<file path="src/rtl/bcd_stream_pkg.sv">
// Shared types and constants for the streaming BCD residue checker.
package bcd_stream_pkg;

  typedef enum logic [1:0] {
    IDLE,
    ACCUM,
    RESULT
  } state_e;

  localparam int BCD_MAX = 9;
  localparam int STEP_W  = 8;

endpackage : bcd_stream_pkg

</file>
<file path="src/rtl/bcd_mod_step.sv">
// One Horner step of a decimal residue: (r*10 + d) mod DIVISOR, purely combinational.
module bcd_mod_step
  import bcd_stream_pkg::*;
#(
  parameter int DIVISOR = 3,
  parameter int RES_W   = 4
) (
  input  logic [RES_W-1:0] r_i,
  input  logic [3:0]       d_i,
  output logic [RES_W-1:0] mod_o
);

  logic [STEP_W-1:0] acc;

  // r < DIVISOR keeps r*10 + d below 16*DIVISOR, so one pass of
  // binary long division (subtract 8D, 4D, 2D, D) fully reduces it.
  always_comb begin
    // NOTE: give every combinational output a value before any branch so no latch is inferred.
    acc = STEP_W'(r_i) * STEP_W'(10) + STEP_W'(d_i);
    for (int k = 3; k >= 0; k--) begin
      if (acc >= STEP_W'(DIVISOR << k)) begin
        acc = acc - STEP_W'(DIVISOR << k);
      end
    end
    mod_o = acc[RES_W-1:0];
  end

endmodule : bcd_mod_step

</file>
<file path="config.mk">
export PLATFORM = ihp-sg13g2
export DESIGN_NAME = bcd_mod_step
export DESIGN_NICKNAME = d
export VERILOG_FILES = /design/src/rtl/bcd_stream_pkg.sv /design/src/rtl/bcd_mod_step.sv
export SDC_FILE = /design/constraint.sdc
export NUM_CORES = 1
export LEC_CHECK = 0
export BUFFER_PORTS_ARGS = -buffer_cell sg13g2_buf_2
export CAP_MARGIN = 30
export CORE_AREA = 25 25 88 91
export DETAILED_ROUTE_END_ITERATION = 7
export DIE_AREA = 0 0 113 116
export PLACE_DENSITY = 0.4
export SYNTH_ARGS = -nofsm -noshare
export SYNTH_HDL_FRONTEND = slang
export SYNTH_SLANG_ARGS = --single-unit
</file>
<file path="constraint.sdc">
create_clock -name vclk -period 4
set_input_delay 0.6 -clock vclk [all_inputs]
set_output_delay 0.6 -clock vclk [all_outputs]
set_load 0.01 [all_outputs]
</file>
# Word level (Yosys, flattened, before mapping)
# Cells that the tools add are included.
# classes
addsub,5
mul,1
n_lt_le_gt_ge,4
muxes,4
# ops
op,count
$mux W8,3
$add A8 B4 Y8,1
$ge A8 B2 Y1 const B,1
$ge A8 B3 Y1 const B,1
$ge A8 B4 Y1 const B,1
$ge A8 B5 Y1 const B,1
$sub A8 B3 Y8 const B,1
$sub A8 B4 Y8 const B,1
$sub A8 B5 Y8 const B,1
$mul A4 B3 Y7 const B,1
$mux W4,1
$sub A4 B2 Y4 const B,1
# totals
regBits,0
inputBits,8
output_inout_bits,4
elab_cells,14

# Logic depth before layout (Yosys ltp)
# Gate-level depths: netlist of the first run.
# depth
word_depth,10
mapped_depth,9
mapped_depth_nobuf,8

# Worst setup path after synthesis of the first run
# OpenSTA, ideal clock, no wires.
# synth_path
kind,in2out
from,in r_i[0]
to,out mod_o[1]
arrival_time_ns,1.689
required_time_ns,3.400
setup_slack_ns,1.711
stages,9
path_cell_list,buf_8 or2_1 nand3_1 nand3_1 xnor2_1 a22oi_1 nand3_1 or4_1 nand3_1
# synth_via
elab_chain_len,10
# synth_rtl
item,line_no,text
"start, declared",bcd_mod_step.sv:8,"input logic [RES_W-1:0] r_i,"
$mul A4 B3 Y7 *,bcd_mod_step.sv:19,acc = STEP_W'(r_i) * STEP_W'(10) + STEP_W'(d_i);
$add A8 B4 Y8 *,bcd_mod_step.sv:19,
$sub A8 B5 Y8 or $ge A8 B5 Y1 (tied branches),"bcd_mod_step.sv:22, bcd_mod_step.sv:21",
$mux W8 *,bcd_mod_step.sv:21,if (acc >= STEP_W'(DIVISOR << k)) begin
$sub A8 B4 Y8 or $ge A8 B4 Y1 (tied branches),"bcd_mod_step.sv:22, bcd_mod_step.sv:21",
$mux W8 *,bcd_mod_step.sv:21,
$sub A8 B3 Y8 or $ge A8 B3 Y1 (tied branches),"bcd_mod_step.sv:22, bcd_mod_step.sv:21",
$mux W8 *,bcd_mod_step.sv:21,
$ge A8 B2 Y1 or $sub A4 B2 Y4 (tied branches),"bcd_mod_step.sv:21, bcd_mod_step.sv:22",
$mux W4 *,bcd_mod_step.sv:21,
"end, declared",bcd_mod_step.sv:10,output logic [RES_W-1:0] mod_o
# Every way passes the cells marked *; elsewhere a longest branch is shown, timed or not.

# Final worst setup path of the first run
# layout_path
from,in r_i[1]
to,out mod_o[1]
# Same word-level chain as after synthesis.

==> run summary, run 1 <==
Outcome: finished, final reports clean
Switching Fraction: 56.0%
Area of the core: 4010 um^2
Post-synth top area share: 12.1%
Period Utilization, post-route: 68.4%
DRC violation count after routing: 0
Min Tclk post-route: 2730 ps
Metal3 wire length: 877 um
Via-per-instance ratio: 5.88
Max-slew violation count: 0
Routability congestion estimate: 0.484
Flop pwr share: 0%
Combinational power share: 99.7%
DRT Pass-1 Iters: 4
Fillers: 310
Synthesized area per cell: 10.5 um^2
Vias in the first global route: 546
I/O pin total: 12
Gr usage total: 1.82%
CP Launch Type: input port
Die H: 116 um
Hpwl dp: 1.48 mm
Sequential cell area: 0 um^2
RSZ-0062 raised after global routing: no
CTS Hold Buffers Added: 0
Sequential logic power: 0 uW
Final TNS setup: 0 ps
Syn Inst Count: 80
Maxcap violations: 0
Req. time, crit path: 3400 ps
VDD IR max: 0.000245 V
Yosys Warn Count: 0
PortBufs: 12
Leading power group: combinational logic
Fmax: 366 MHz
Min-delay src: d_i[0]
Most frequent cells in the layout: buf_2 (12), nor2_1 (8), o21ai_1 (7), nand3_1 (7), xnor2_1 (7)
Final WL: 1.75 mm
Die ar.: 13100 um^2
Class of the worst hold path: in2out
Synth cell types: 25
Final Util: 22.3%
Die width: 113 um
# clk buffers: 0
Crit Path Category: in2out
Slowest stage delay, CP: 240 ps
Max-fanout violation count: 0
P_sw: 34.9 uW
Share of layout cells above drive strength 1: 16.3%
Wl on Metal2: 868 um
Crit path from: r_i[1]
Largest cells by area after synthesis: xnor2_1 (12%), nand3_1 (7.6%), o21ai_1 (7.6%)
Row Count: 17
WL Metal4: 2 um
Most common cell after layout, fill and taps aside: buf_2
Initial antenna violation count: 0
ANT cells: 0
Pleak: 193 nW
TAP cells: 0
Seq/Total Area, Yosys: 0%
Crit. End Element: output pin
Initial Utilization: 21.0%
Cell Pwr Density: 69.6 nW/um^2
Post-synthesis instance area: 840 um^2
Crit Path Max Fanout: 8
Final setup vio count: 0
Worst path cell trace: buf_2, buf_1, nand3b_1, and2_1, a22oi_1, nor2_1, a22oi_1, nand3_1, or4_1, nand3_1, buf_2
Largest net degree at the start of global routing: 9
Worst-margin pin slew: 287 ps
Internal Power: 27.2 uW
Setup repair bufs after CTS: 0
1st-iter DRT viols: 46
Flip-flop and latch count: 0
Area growth syn-to-layout: 6.48%
Critical path arrival: 2130 ps
DR vias: 541
Total combinational power: 62.0 uW
Fin nets: 102
Slew HR: 88.6%
First-pass GRT wire length: 2.99 mm
DRT antenna net count: 0
Area leader, netlist: xnor2_1
Cts repair resizes: 0
Overflow after GRT: 0
Syn nets: 88
Routed len/inst: 19.0 um
Hold Fails Final Rpt: 0
Multi-input gate area: 738 um^2
Slowest cell on the critical path: a22oi_1
==> worst paths after layout <==
check | slack [ps] | to | depth (start not counted)
min | 1500 | mod_o[0] | 4
max | 1270 | mod_o[1] | 11
==> synthesized netlist by cell type (all sizes together) <==
cell    number
nand4        2
o21ai        7
nand3b       3
or4          2
inv          6
nand3        7
a22oi        4
and2         3
or3          2
a21oi        5
nor2         9
nand2        5
and3         1
a21o         3
nand2b       2
nor3         3
xor2         2
xnor2        7
or2          4
buf          2
nor2b        1
==> cells by family (layout without fill, tap and decap cells) <==
kind of cell	Yosys count	in the layout	share of synthesized area, %
xor gates and xnor gates	9	9	15.6
and+or+nand+nor	44	44	49.7
buffers and inverters	8	20	12.1
AOI/OAI and AO/OA	19	19	22.7
==> power groups by stage <==
| stage | clock, mW | combinational (mW) | sequential, mW |
|---|---|---|---|
| floorplan | 0 | 0.0459 | 0 |
| global placement | 0 | 0.0623 | 0 |
| detailed placement | 0 | 0.0625 | 0 |
| CTS | 0 | 0.0628 | 0 |
| global route | 0 | 0.0705 | 0 |
==> metal layers <==
layer / vias up / track usage (%) / part of all wire (%)
Metal1: 305 / - / -
Metal2: 234 / 4.36 / 50
Metal3: 2 / 3.02 / 50
Metal4: 0 / 0 / 0.11
Metal5: - / 0 / 0
==> critical path: cells and delay by family <==
kind | cells | cell delay, ps
AOI/OAI and AO/OA | 2 | 380
and+or+nand+nor | 6 | 820
buffers and inverters | 3 | 320
==> stage by stage <==
stage / hold WS [ps] / instance area [um^2] / setup slack, ps / power (mW) / cells
finish: 1500 / 894 / 1270 / 0.0622 / 92
global route: 1530 / 894 / 1030 / 0.0705 / 92
CTS: 1500 / 894 / 1240 / 0.0628 / 92
detailed placement: 1500 / 894 / 1260 / 0.0625 / 92
global placement: 1500 / 894 / 1290 / 0.0623 / 92
floorplan: 1340 / 840 / 1710 / 0.0459 / 80
==> final cells by class <==
class / count / area share [%]
multi-input combinational: 72 / 82.6
timing repair buffer: 14 / 13.8
inverter: 6 / 3.65
(Power assumes the default switching activity.)
==> run 2: changes to the inputs <==
clock period = 2.75 ns   (was 4 ns; I/O delays follow)
==> run 2 against run 1 <==
  * Flip-flop and latch count did not move
  * Die area stayed put
  * Combinational power is 46% higher
  * Hold slack got worse by 380 ps
  * First-iteration DRC count grew 37%
  * Power increased by 46%
  * Critical path type unchanged
  * Wire length up 2.7%
==> run summary, run 2 (synthesis results as in run 1) <==
First-pass GRT wire length: 3.05 mm
CP Launch Type: input port
DR vias: 539
Most used cell, CP: nand3_1
Flop pwr share: 0%
Routed len/inst: 19.5 um
Flip-flop and latch count: 0
Hpwl dp: 1.51 mm
Gr usage total: 1.86%
Die H: 116 um
Area of the core: 4010 um^2
Worst path cell trace: buf_2, buf_1, a21o_1, nand3_1, nand3_1, xnor2_1, a22oi_1, nand3_1, or4_1, nand3_1, buf_2
Req. time, crit path: 2340 ps
Worst Hold Margin: 1130 ps
P_sw: 51.1 uW
Final setup vio count: 0
DP Area: 894 um^2
Die ar.: 13100 um^2
PortBufs: 12
Hold Fails Final Rpt: 0
Sequential logic power: 0 uW
DRT Pass-1 Iters: 3
Cell Pwr Density: 101 nW/um^2
Sequential cell area: 0 um^2
Most frequent cells in the layout: buf_2 (12), nor2_1 (8), o21ai_1 (7), nand3_1 (7), xnor2_1 (7)
Leading power group: combinational logic
Final WL: 1.80 mm
Initial antenna violation count: 0
# clk buffers: 0
Worst-margin pin slew: 282 ps
Period Utilization, post-route: 85.1%
Die width: 113 um
Max-slew violation count: 0
Wl on Metal2: 893 um
Outcome: finished, final reports clean
Critical path arrival: 1930 ps
Final TNS setup: 0 ps
Combinational power share: 99.8%
Share of layout cells above drive strength 1: 16.3%
I/O pin total: 12
Class of the worst hold path: in2out
WL Metal4: 3 um
Crit Path Category: in2out
Cts repair resizes: 0
Initial Utilization: 21.0%
Row Count: 17
Fmax: 427 MHz
Via-per-instance ratio: 5.86
Switching Fraction: 56.3%
Crit. End Element: output pin
Pleak: 192 nW
Final instance area: 894 um^2
Most common cell after layout, fill and taps aside: buf_2
Slowest stage delay, CP: 240 ps
1st-iter DRT viols: 63
TAP cells: 0
Fin nets: 102
Vias in the first global route: 569
Internal Power: 39.5 uW
ANT cells: 0
Area growth syn-to-layout: 6.48%
Maxcap violations: 0
Total combinational power: 90.6 uW
Setup repair bufs after CTS: 0
Metal3 wire length: 899 um
Crit path max-delay family: simple AND/OR/NAND/NOR gates
WP buf/inv: 3
Slew HR: 88.7%
Largest net degree at the start of global routing: 9
VDD IR max: 0.000376 V
Crit Path Max Fanout: 8
Slowest cell on the critical path: nand3_1
CTS Hold Buffers Added: 0
Routability congestion estimate: 0.484
RSZ-0062 raised after global routing: no
DRC violation count after routing: 0
Min Tclk post-route: 2340 ps
DRT antenna net count: 0
Overflow after GRT: 0
Max-fanout violation count: 0
run 2: layout make-up:
class / count / area [um^2]
multi-input cells: 72 / 738
fillers: 317 / 3120
repair buffers: 14 / 123
inverters: 6 / 32.7
run 2: metrics by stage:
stage | setup WS [ps] | cells | utilization, % | total power [mW]
2_1_floorplan | 836 | 80 | - | 0.0667
3_3_place_gp | 440 | 92 | 22.3 | 0.0910
3_5_place_dp | 400 | 92 | 22.3 | 0.0917
4_1_cts | 399 | 92 | 22.3 | 0.0918
5_1_grt | 250 | 92 | 22.3 | 0.104
6_report | 410 | 92 | 22.3 | 0.0908
run 2: routing by layer:
metal   up-vias  track usage (%)  share of wire [%]
Metal5        -                0                  0
Metal4        0                0               0.17
Metal3        2             3.30                 50
Metal2      233             4.22                 50
Metal1      304                -                  -
run 2: path summary, 6_finish.rpt:
check | startpoint | to | slack (ps) | cells after the start
worst max-delay path | r_i[1] | mod_o[1] | 410 | 11
worst min-delay path | d_i[0] | mod_o[0] | 1130 | 4
run 2: power by group through the flow:
stage / Combinational, mW / Clock (mW) / Sequential (mW)
floorplan: 0.0667 / 0 / 0
global placement: 0.0910 / 0 / 0
detailed placement: 0.0917 / 0 / 0
CTS: 0.0918 / 0 / 0
global route: 0.104 / 0 / 0
